===== src/rtl/div_pkg.sv =====
// Shared definitions for the sequential restoring divider.
package div_pkg;

  localparam int DIV_WIDTH   = 64;
  // Accept edge to done: WIDTH iteration cycles plus the final count check.
  localparam int DIV_LATENCY = DIV_WIDTH + 1;

  typedef enum logic [1:0] {
    IDLE = 2'd0,
    RUN  = 2'd1,
    DONE = 2'd2
  } div_state_e;

endpackage


===== src/rtl/div_iter_step.sv =====
// One restoring-division iteration: shift in the next dividend bit and
// subtract the divisor if that does not go negative.
module div_iter_step #(
  parameter int WIDTH = 64
) (
  input  logic [WIDTH-1:0] rem_i,
  input  logic             bit_i,
  input  logic [WIDTH-1:0] divisor_i,
  output logic [WIDTH-1:0] rem_o,
  output logic             q_o
);

  logic [WIDTH:0] shifted;
  logic [WIDTH:0] diff;

  // Two's-complement subtract (inverted divisor, carry-in 1); bit WIDTH is the borrow.
  always_comb begin
    shifted = {rem_i, bit_i};
    diff    = shifted + {1'b1, ~divisor_i} + {{WIDTH{1'b0}}, 1'b1};
    q_o     = ~diff[WIDTH];
    rem_o   = q_o ? diff[WIDTH-1:0] : shifted[WIDTH-1:0];
  end

endmodule


===== src/rtl/seq_divider.sv =====
// Sequential unsigned divider: one restoring iteration per clock, MSB first.
// The dividend register doubles as the quotient register: dividend bits
// shift out of the top while quotient bits shift in at the bottom.
module seq_divider
  import div_pkg::*;
#(
  parameter int WIDTH = DIV_WIDTH
) (
  input  logic             clk,
  input  logic             reset,
  input  logic             start,
  input  logic [WIDTH-1:0] dividend,
  input  logic [WIDTH-1:0] divisor,
  output logic             busy,
  output logic             done,
  output logic [WIDTH-1:0] quotient,
  output logic [WIDTH-1:0] remainder,
  output logic             div_by_zero
);

  localparam int              CNT_W    = $clog2(WIDTH) + 1;
  localparam logic [CNT_W-1:0] CNT_LAST = CNT_W'(WIDTH);

  div_state_e       state_q, state_d;
  logic [CNT_W-1:0] cnt_q, cnt_d;
  logic [WIDTH-1:0] quo_q, quo_d;
  logic [WIDTH-1:0] rem_q, rem_d;
  logic [WIDTH-1:0] dvs_q, dvs_d;
  logic             dbz_q, dbz_d;

  logic [WIDTH-1:0] step_rem;
  logic             step_q;

  div_iter_step #(.WIDTH(WIDTH)) u_step (
    .rem_i     (rem_q),
    .bit_i     (quo_q[WIDTH-1]),
    .divisor_i (dvs_q),
    .rem_o     (step_rem),
    .q_o       (step_q)
  );

  // State, counter and datapath registers; reset clears everything.
  always_ff @(posedge clk or posedge reset) begin
    if (reset) begin
      state_q <= IDLE;
      cnt_q   <= '0;
      quo_q   <= '0;
      rem_q   <= '0;
      dvs_q   <= '0;
      dbz_q   <= 1'b0;
    end else begin
      state_q <= state_d;
      cnt_q   <= cnt_d;
      quo_q   <= quo_d;
      rem_q   <= rem_d;
      dvs_q   <= dvs_d;
      dbz_q   <= dbz_d;
    end
  end

  // Next-state, iteration control and status outputs.
  // A zero divisor passes through RUN for one cycle without iterating so that
  // done appears on the edge after acceptance, with results already loaded.
  always_comb begin
    state_d = state_q;
    cnt_d   = cnt_q;
    quo_d   = quo_q;
    rem_d   = rem_q;
    dvs_d   = dvs_q;
    dbz_d   = dbz_q;
    busy    = 1'b0;
    done    = 1'b0;
    case (state_q)
      IDLE: begin
        if (start) begin
          state_d = RUN;
          cnt_d   = '0;
          dvs_d   = divisor;
          if (divisor == '0) begin
            dbz_d = 1'b1;
            quo_d = '1;
            rem_d = dividend;
          end else begin
            dbz_d = 1'b0;
            quo_d = dividend;
            rem_d = '0;
          end
        end
      end
      RUN: begin
        busy = 1'b1;
        if (dbz_q || (cnt_q == CNT_LAST)) begin
          state_d = DONE;
        end else begin
          quo_d = {quo_q[WIDTH-2:0], step_q};
          rem_d = step_rem;
          cnt_d = cnt_q + 1'b1;
        end
      end
      DONE: begin
        done    = 1'b1;
        state_d = IDLE;
      end
      default: state_d = IDLE;
    endcase
  end

  assign quotient    = quo_q;
  assign remainder   = rem_q;
  assign div_by_zero = dbz_q;

endmodule


===== config.mk =====
export PLATFORM = ihp-sg13g2
export DESIGN_NAME = seq_divider
export DESIGN_NICKNAME = d
export VERILOG_FILES = /design/src/rtl/div_pkg.sv /design/src/rtl/div_iter_step.sv /design/src/rtl/seq_divider.sv
export SDC_FILE = /design/constraint.sdc
export NUM_CORES = 1
export LEC_CHECK = 0
export BUFFER_PORTS_ARGS = -buffer_cell sg13g2_buf_2
export CAP_MARGIN = 15
export CORE_MARGIN = 20
export CORE_UTILIZATION = 28
export CTS_BUF_LIST = sg13g2_buf_4 sg13g2_buf_8 sg13g2_buf_16
export DETAILED_ROUTE_END_ITERATION = 6
export PLACE_DENSITY = 0.46
export SETUP_SLACK_MARGIN = 0.02
export SYNTH_ARGS = -nofsm -noshare
export SYNTH_HDL_FRONTEND = slang
export SYNTH_HIERARCHICAL = 1
export SYNTH_SLANG_ARGS = --single-unit

===== constraint.sdc =====
create_clock -name clk -period 4.7 [get_ports clk]
set_clock_uncertainty 0.1 [all_clocks]
set_input_delay 0.47 -clock clk [delete_from_list [all_inputs] [get_ports clk]]
set_output_delay 0.47 -clock clk [all_outputs]
set_load 0.005 [all_outputs]

==> results of run 1 <==
sequential cells by signal (all words and copies together), names as in the netlist:
| register | flops |
|---|---|
| cnt_q | 7 |
| div_by_zero | 1 |
| remainder | 64 |
| quotient | 64 |
| state_q | 2 |
| dvs_q | 64 |
through the flow:
step | worst slack, ns | total power, mW | util (%)
2_1_floorplan | 0.498 | 5.07 | -
3_3_place_gp | 0.828 | 5.55 | 30.8
3_5_place_dp | 0.649 | 5.57 | 30.8
4_1_cts | 0.613 | 7.22 | 32.5
5_1_grt | 0.342 | 7.56 | 32.5
6_report | 0.675 | 7.16 | 32.5
critical path: stages (launching register included):
cell      delay [ns]
dfrbpq_1        0.25
xnor2_1         0.13
nand4_1         0.19
nor4_2          0.28
nand2_1         0.13
nor4_1          0.19
a21oi_1         0.14
a21oi_2         0.18
nand3_1         0.19
and4_1          0.14
nor3_2          0.19
a221oi_1        0.13
nor4_2          0.24
a221oi_1        0.13
xor2_1          0.19
buf_1           0.27
buf_1           0.30
nor2_1          0.11
xor2_1          0.12
and2_1          0.08
mux2_1          0.11
a21o_1          0.11
cell families (layout without fill, tap and decap cells):
| group | count (synthesis) | after routing | share of synthesized area [%] |
|---|---|---|---|
| and+or+nand+nor | 623 | 623 | 21.3 |
| AOI/OAI and AO/OA | 298 | 298 | 13.7 |
| buffers and inverters | 233 | 546 | 7.96 |
| DFF | 202 | 202 | 39.2 |
| xor gates and xnor gates | 147 | 147 | 8.46 |
| muxes | 129 | 129 | 9.28 |
power by group through the flow:
| stage | Sequential [mW] | Clock, mW | Combinational (mW) |
|---|---|---|---|
| 2_1_floorplan | 3.30 | 0 | 1.77 |
| 3_3_place_gp | 3.44 | 0 | 2.11 |
| 3_5_place_dp | 3.45 | 0 | 2.12 |
| 4_1_cts | 3.44 | 1.65 | 2.13 |
| 5_1_grt | 3.50 | 1.71 | 2.35 |
| 6_report | 3.42 | 1.63 | 2.10 |
layer usage:
layer	vias to the layer above	part of all wire, %
Metal2	5533	51
Metal1	6324	-
Metal3	148	48
Metal4	0	1.1
Metal5	-	0
path summary, 6_finish.rpt:
kind | from | end | slack (ns) | depth (start not counted)
max | dvs_q[22]$_DFFE_PP0P_ | remainder[25]$_DFFE_PP0P_ | 0.67 | 21
min | quotient[5]$_DFFE_PP0P_ | quotient[5]$_DFFE_PP0P_ | 0.22 | 2
max reg2reg | dvs_q[22]$_DFFE_PP0P_ | remainder[25]$_DFFE_PP0P_ | 0.67 | 21
min reg2reg | quotient[5]$_DFFE_PP0P_ | quotient[5]$_DFFE_PP0P_ | 0.22 | 2
max in group asynchronous | reset | quotient[49]$_DFFE_PP0P_ | 2.87 | 6
min in group asynchronous | reset | quotient[61]$_DFFE_PP0P_ | 0.46 | 2
cell type report:
| type | instances | area [um^2] |
|---|---|---|
| Clock buffer | 34 | 1540 |
| Timing Repair Buffer | 384 | 3260 |
| Sequential cell | 202 | 9900 |
| Fill cell | 5945 | 59600 |
| Multi-Input combinational cell | 1197 | 13300 |
| Inverter | 128 | 702 |
cell usage in the layout, fill, tap and decap left out, types with 4 or more instances in the layout:
master	n
a21oi_1	59
or2_1	8
nor3_1	22
nor2_2	20
buf_2	262
nor4_1	32
nand3b_1	4
buf_16	34
nor2_1	226
nand3_1	18
a221oi_1	86
nand2b_1	47
dfrbpq_1	202
inv_1	127
nand4_1	17
and4_1	5
and2_1	74
nor2b_1	56
mux2_1	129
nand2_1	76
buf_1	122
nor3_2	5
a21o_1	76
xor2_1	48
and3_1	4
xnor2_1	99
o21ai_1	74
or3_1	5
==> impl_metrics.toml, run 1 <==
[route]
finalWirelength_um = 67400
drc_errors = 0
dr.pass1.iters = 5
drt-wirelength-per-cell_um = 34.6
wl_metal4_um = 726
wl_metal3_um = 32100
wl_metal2_um = 34500
via_per_inst = 6.17
drtIter0Drc = 481
vias = 12000
postRouteAntennaNets = 0

[critical_path]
crit_path_end_kind = "flip-flop"
cp-start-kind = "flip-flop"
critPathRequiredTime_ns = 4.75
worst_ep_arrival_time_ns = 4.07
crit_fanout = 8
worstSetupPathType = "reg2reg"

[power]
p_seq_share_pct = 47.9
clkPwrFrac_pct = 22.7
power.share.switching_pct = 28.9
power.internal_mw = 5.09
pwr-share-comb_pct = 29.4
p_leak_nw = 3850
ir_drop_mv = 3.04
power_density_nw_per_um2 = 249
p_switching_mw = 2.07

[cts]
clockBufferDepth = 3
cts_setup_buffers = 0
cts_hold_buf = 0
cts_resized = 0
cts_root_buf = "buf_16"
path_clk_slew_ns = 0.03
clock_sinks = 202
clock_latency_ns = 0.26
numCtsBuffers = 31
htree_levels = 2
cts_tree = "done"

[global_routing]
grt_start_max_net_pins = 9
grt_pass1_wl_um = 98000
gr-usage-metal3_pct = 13.1
grt_use_metal2_pct = 16.9
grt_use_total_pct = 7.42
grt_pass1_vias = 12700
use_metal4_pct = 0
grt.busiest_layer = "Metal2"
grt_overflow = 0
antenna_found_initial = 0

[timing]
setup_viol = 0
period_minus_slack_ns = 4.03
max_freq_mhz = 248
relSlewSlack_pct = 75.8
rsz0062_at_grt = "no"
fin_crit_sh_pct = 85.6
drv_fanout = 0
drv_slew = 0
final-hold-violation-count = 0
fin_tns_setup_ns = 0
fin_hold_ws_ns = 0.218
worst_pin_slew_ns = 0.607

[placement]
gp_congestion = 0.529
detailed_place_hpwl_um = 55600
io_buffers = 261
dpl-instance-area_um2 = 27200
dp.cells = 1911

[finish]
drive_gt1_share_pct = 16.8
final_cell_area_um2 = 28700
final_nets = 2075
diodes = 0
syn2layout_area_growth_pct = 13.9
stdcell_count = 1945

[synthesis]
syn_inst = 1632
syn-num-nets = 1763
ys_types = 35
yosys_warnings = 4
synth_ff_type = "dfrbpq_1"
yosys.area.top_type = "dfrbpq_1"
synth.area.top_cells = "dfrbpq_1 (39%), mux2_1 (9.3%), nor2_1 (6.5%), xnor2_1 (5.7%), a221oi_1 (5.0%)"
netlist.area_leader.share_pct = 39.2
ys_seq_area_share_pct = 39.2
avgSynthCellArea_um2 = 15.5
syn_area_um2 = 25200
synth_common_cells = "nor2_1 (226), dfrbpq_1 (202), mux2_1 (129), inv_1 (127), xnor2_1 (99)"
ys_ff_latch = 202
yosysMostFrequentCell = "nor2_1"

[die]
start_util_pct = 28.6
rows = 78
die_h_um = 340
design.core.area_um2 = 88300
die_w_um = 340
dieArea_um2 = 116000
nWellTaps = 0
io-pin-count = 262

[outcome]
status = "finished, final reports clean"

[job]
cap_violations = 0

[hold_path]
hold_path.class = "reg2reg"
Note: power is estimated with default switching activity, not from simulation.
==> inputs of run 2 (changes only) <==
- BUFFER_PORTS_ARGS: -buffer_cell sg13g2_buf_2 -> -buffer_cell sg13g2_buf_4
==> run 2 against run 1 <==
Effect of this change:
- combinational power rose by 6%
- non-clock buffer count is 1 higher
- power increased by 1.8%
- worst hold slack lost 0.0012 ns
- first-iteration DRC count decreased by 0.21%
- final cell count about the same
- wire length about the same
- sequential power hardly changed
- sequential share of layout area decreased by 1.6 points
- register-to-register slack worse by 0.07 ns
- design area is 5.0% higher
- critical path depth did not move
- critical path type unchanged
- largest cell class unchanged
==> impl_metrics.toml, run 2 (same netlist as run 1, synthesis figures left out) <==
[critical_path]
critPathRequiredTime_ns = 4.75
worstSetupPathType = "reg2reg"
slowest_stage = "xor2_1"
path_cells = "xnor2_1, nand4_1, nor4_2, nand2_1, nor4_1, nor4_1, a21oi_2, nand3_1, and4_1, nor3_2, a221oi_1, nor4_2, a221oi_1, xor2_1, buf_2, buf_1, nor2_1, xor2_1, and2_1, mux2_1, a21o_1"
worst_ep_arrival_time_ns = 4.14
cp-start-kind = "flip-flop"
crit_buf_inv = 2
critPathMaxStageDelay_ns = 0.32
crit_path_end_kind = "flip-flop"
critPathTopFamily = "simple AND/OR/NAND/NOR gates"
crit_fanout = 8

[route]
via_per_inst = 6.10
wl_metal2_um = 34400
finalWirelength_um = 67400
drtIter0Drc = 480
vias = 11900
postRouteAntennaNets = 0
wl_metal4_um = 592
dr.pass1.iters = 4
wl_metal3_um = 32300
drt-wirelength-per-cell_um = 34.6
drc_errors = 0

[cts]
clockBufferDepth = 3
path_clk_slew_ns = 0.03
cts_setup_buffers = 0
clock_latency_ns = 0.26
htree_levels = 2
cts_tree = "done"
numCtsBuffers = 31
clock_sinks = 202
cts_hold_buf = 0
cts_resized = 0
cts_root_buf = "buf_16"

[timing]
relSlewSlack_pct = 72.4
rsz0062_at_grt = "no"
fin_crit_sh_pct = 87.1
period_minus_slack_ns = 4.09
layout_setup_ws_ns = 0.608
fin_hold_ws_ns = 0.217
worst_pin_slew_ns = 0.693
max_freq_mhz = 244
drv_slew = 0
setup_viol = 0
drv_fanout = 0
final-hold-violation-count = 0
fin_tns_setup_ns = 0

[die]
die_w_um = 340
die_h_um = 340
rows = 78
start_util_pct = 28.6
dieArea_um2 = 116000
nWellTaps = 0
design.core.area_um2 = 88300
io-pin-count = 262

[finish]
syn2layout_area_growth_pct = 19.5
final_common_cell = "buf_4"
final_cell_area_um2 = 30100
final_nets = 2076
diodes = 0
final_cell_mix = "buf_4 (261), nor2_1 (226), dfrbpq_1 (202)"
drive_gt1_share_pct = 16.8

[placement]
dpl-instance-area_um2 = 28600
io_buffers = 261
detailed_place_hpwl_um = 56000
gp_congestion = 0.530
dp_slack_ns = 0.579

[power]
power_density_nw_per_um2 = 242
ir_drop_mv = 3.02
p_leak_nw = 3810
finalPower_mw = 7.28

[job]
cap_violations = 0

[outcome]
status = "finished, final reports clean"

[global_routing]
grt_use_total_pct = 7.46
grt_pass1_wl_um = 98500
grt_overflow = 0
grt_start_max_net_pins = 9
antenna_found_initial = 0
grt_pass1_vias = 12600

[hold_path]
hold_path.class = "reg2reg"
==> run 2: changes by cell type in the layout (fill, tap and decap cells not counted) <==
cell	before	now
buf_4	0	261
buf_1	122	123
buf_2	262	1
==> run 2: routing by layer <==
layer	track usage, %	vias to the layer above	share of wire (%)
Metal1	-	6328	-
Metal2	17.0	5444	51
Metal3	13.2	90	48
Metal4	0	0	0.88
Metal5	0	-	0
==> run 2: through the flow <==
step | utilization (%) | cells
after floorplan | - | 1632
after detailed placement | 32.4 | 1912
after global routing | 34.1 | 1946
final | 34.1 | 1946
after CTS | 34.1 | 1946
after global placement | 32.4 | 1912
==> run 2: path summary, 6_finish.rpt <==
check,start,endpoint,slack [ns],cells after the start
worst max-delay path,dvs_q[22]$_DFFE_PP0P_,remainder[27]$_DFFE_PP0P_,0.61,21
worst min-delay path,cnt_q[4]$_DFFE_PP0P_,cnt_q[4]$_DFFE_PP0P_,0.22,1
worst max register to register,dvs_q[22]$_DFFE_PP0P_,remainder[27]$_DFFE_PP0P_,0.61,21
worst min register to register,cnt_q[4]$_DFFE_PP0P_,cnt_q[4]$_DFFE_PP0P_,0.22,1
max in group asynchronous,reset,quotient[21]$_DFFE_PP0P_,2.83,6
min in group asynchronous,reset,remainder[60]$_DFFE_PP0P_,0.52,2
==> run 2: layout make-up <==
type                            count  area, um^2
Fill cell                        5818       58200
Multi-Input combinational cell   1197       13300
Sequential cell                   202        9900
Timing Repair Buffer              385        4690
Clock buffer                       34        1540
Inverter                          128         702
==> run 2: worst reg2reg max path: cells and delay by family, from the launching register on <==
family | cells | stage delay, ns
AND/OR/NAND/NOR | 11 | 1.88
XOR/XNOR | 3 | 0.57
AO/OA/AOI/OAI | 4 | 0.53
buffers and inverters | 2 | 0.53
flip-flops | 1 | 0.26
multiplexers | 1 | 0.11
==> run 2: power by group <==
part           switching, mW  internal, mW
sequential             0.406          3.03
clock                  0.575          1.05
combinational           1.09          1.12
total                   2.08          5.20
==> inputs of run 3 (changes only) <==
- REMOVE_ABC_BUFFERS: default -> 1
==> run 3 against run 2 <==
Effect of this change:
- via count up 1.9%
- fmax grew 1.0%
- sequential power barely moved
- clock power barely moved
- critical path depth unchanged
- die area stayed put
- largest power group unchanged
==> impl_metrics.toml, run 3 (same netlist as run 1, synthesis figures left out) <==
[timing]
fin_crit_sh_pct = 86.2
drv_slew = 0
drv_fanout = 0
fin_hold_ws_ns = 0.215
final-hold-violation-count = 0
max_freq_mhz = 247
relSlewSlack_pct = 80.2
period_minus_slack_ns = 4.05
worst_pin_slew_ns = 0.497
setup_viol = 0
fin_tns_setup_ns = 0
rsz0062_at_grt = "no"

[hold_path]
hold_path.class = "reg2reg"

[critical_path]
cp-start-kind = "flip-flop"
critPathRequiredTime_ns = 4.75
crit_path_end_kind = "flip-flop"
worst_ep_arrival_time_ns = 4.10
worstSetupPathType = "reg2reg"
crit_fanout = 8

[route]
postRouteAntennaNets = 0
dr.pass1.iters = 5
finalWirelength_um = 70000
drtIter0Drc = 521
vias = 12100
drc_errors = 0
drt-wirelength-per-cell_um = 36.0
via_per_inst = 6.22

[power]
p_leak_nw = 3810
ir_drop_mv = 4.41
finalPower_mw = 7.32
power_density_nw_per_um2 = 243

[cts]
path_clk_slew_ns = 0.03
htree_levels = 2
cts_tree = "done"
clockBufferDepth = 3
numCtsBuffers = 31
cts_resized = 0
clock_sinks = 202
cts_root_buf = "buf_16"
clock_latency_ns = 0.27
cts_hold_buf = 0
cts_setup_buffers = 0

[job]
cap_violations = 0

[global_routing]
grt_pass1_vias = 12900
grt_start_max_net_pins = 9
grt_pass1_wl_um = 102000
grt_use_total_pct = 7.78
antenna_found_initial = 0
grt_overflow = 0

[die]
start_util_pct = 28.6
design.core.area_um2 = 88300
die_w_um = 340
nWellTaps = 0
die_h_um = 340
dieArea_um2 = 116000
io-pin-count = 262
rows = 78

[finish]
syn2layout_area_growth_pct = 19.6
final_nets = 2075
final_common_cell = "buf_4"
drive_gt1_share_pct = 16.9
diodes = 0
final_cell_mix = "buf_4 (263), nor2_1 (226), dfrbpq_1 (202)"

[placement]
io_buffers = 261
detailed_place_hpwl_um = 58200
gp_congestion = 0.526

[outcome]
status = "finished, final reports clean"
run 3: worst max-delay path: stages, from the launching register on:
cell and delay, ns:
dfrbpq_1 0.26, xnor2_1 0.13, nand4_1 0.21, nor4_2 0.28
nand2_1 0.13, nor4_1 0.18, a21oi_1 0.14, a21oi_2 0.20
nand3_1 0.19, and4_1 0.14, nor3_2 0.16, a221oi_1 0.12
nor4_2 0.25, a221oi_1 0.14, xor2_1 0.33, buf_1 0.21
buf_1 0.26, nor2_1 0.11, xor2_1 0.11, and2_1 0.08
mux2_1 0.11, a21o_1 0.10
run 3: area by class of cell:
class,instances,area [um^2]
fillers,5803,58200
multi-input cells,1197,13300
flip-flops and latches,202,9900
repair buffers,384,4700
clock buffers,34,1540
inverters,128,702
run 3: per-stage QoR:
step	setup slack [ns]	cell area (um^2)	utilization, %	std cells
floorplan	0.393	23900	-	1527
global placement	0.732	28600	32.4	1911
detailed placement	0.610	28600	32.4	1911
CTS	0.587	30200	34.1	1945
global route	0.180	30200	34.1	1945
finish	0.650	30200	34.1	1945
run 3: power breakdown:
group	internal (mW)	switching (mW)	total, mW
registers	3.03	0.409	3.44
logic	1.13	1.12	2.24
clock network	1.05	0.579	1.63
run 3: path summary, 6_finish.rpt:
| check | from | endpoint | slack [ns] | depth (start not counted) |
|---|---|---|---|---|
| min in group asynchronous | reset | dvs_q[0]$_DFFE_PP0P_ | 0.53 | 2 |
| worst max register to register | dvs_q[22]$_DFFE_PP0P_ | remainder[23]$_DFFE_PP0P_ | 0.65 | 21 |
| max in group asynchronous | reset | quotient[15]$_DFFE_PP0P_ | 2.89 | 6 |
| worst min register to register | cnt_q[4]$_DFFE_PP0P_ | cnt_q[4]$_DFFE_PP0P_ | 0.21 | 1 |
| worst max-delay path | dvs_q[22]$_DFFE_PP0P_ | remainder[23]$_DFFE_PP0P_ | 0.65 | 21 |
| worst min-delay path | cnt_q[4]$_DFFE_PP0P_ | cnt_q[4]$_DFFE_PP0P_ | 0.21 | 1 |
run 3: layer usage:
metal   vias up  global-route usage (%)  routed length [um]
Metal1     6326                       -                   -
Metal4        0                       0                 402
Metal5        -                       0                   0
Metal3      101                    13.7               33700
Metal2     5662                    17.8               35900
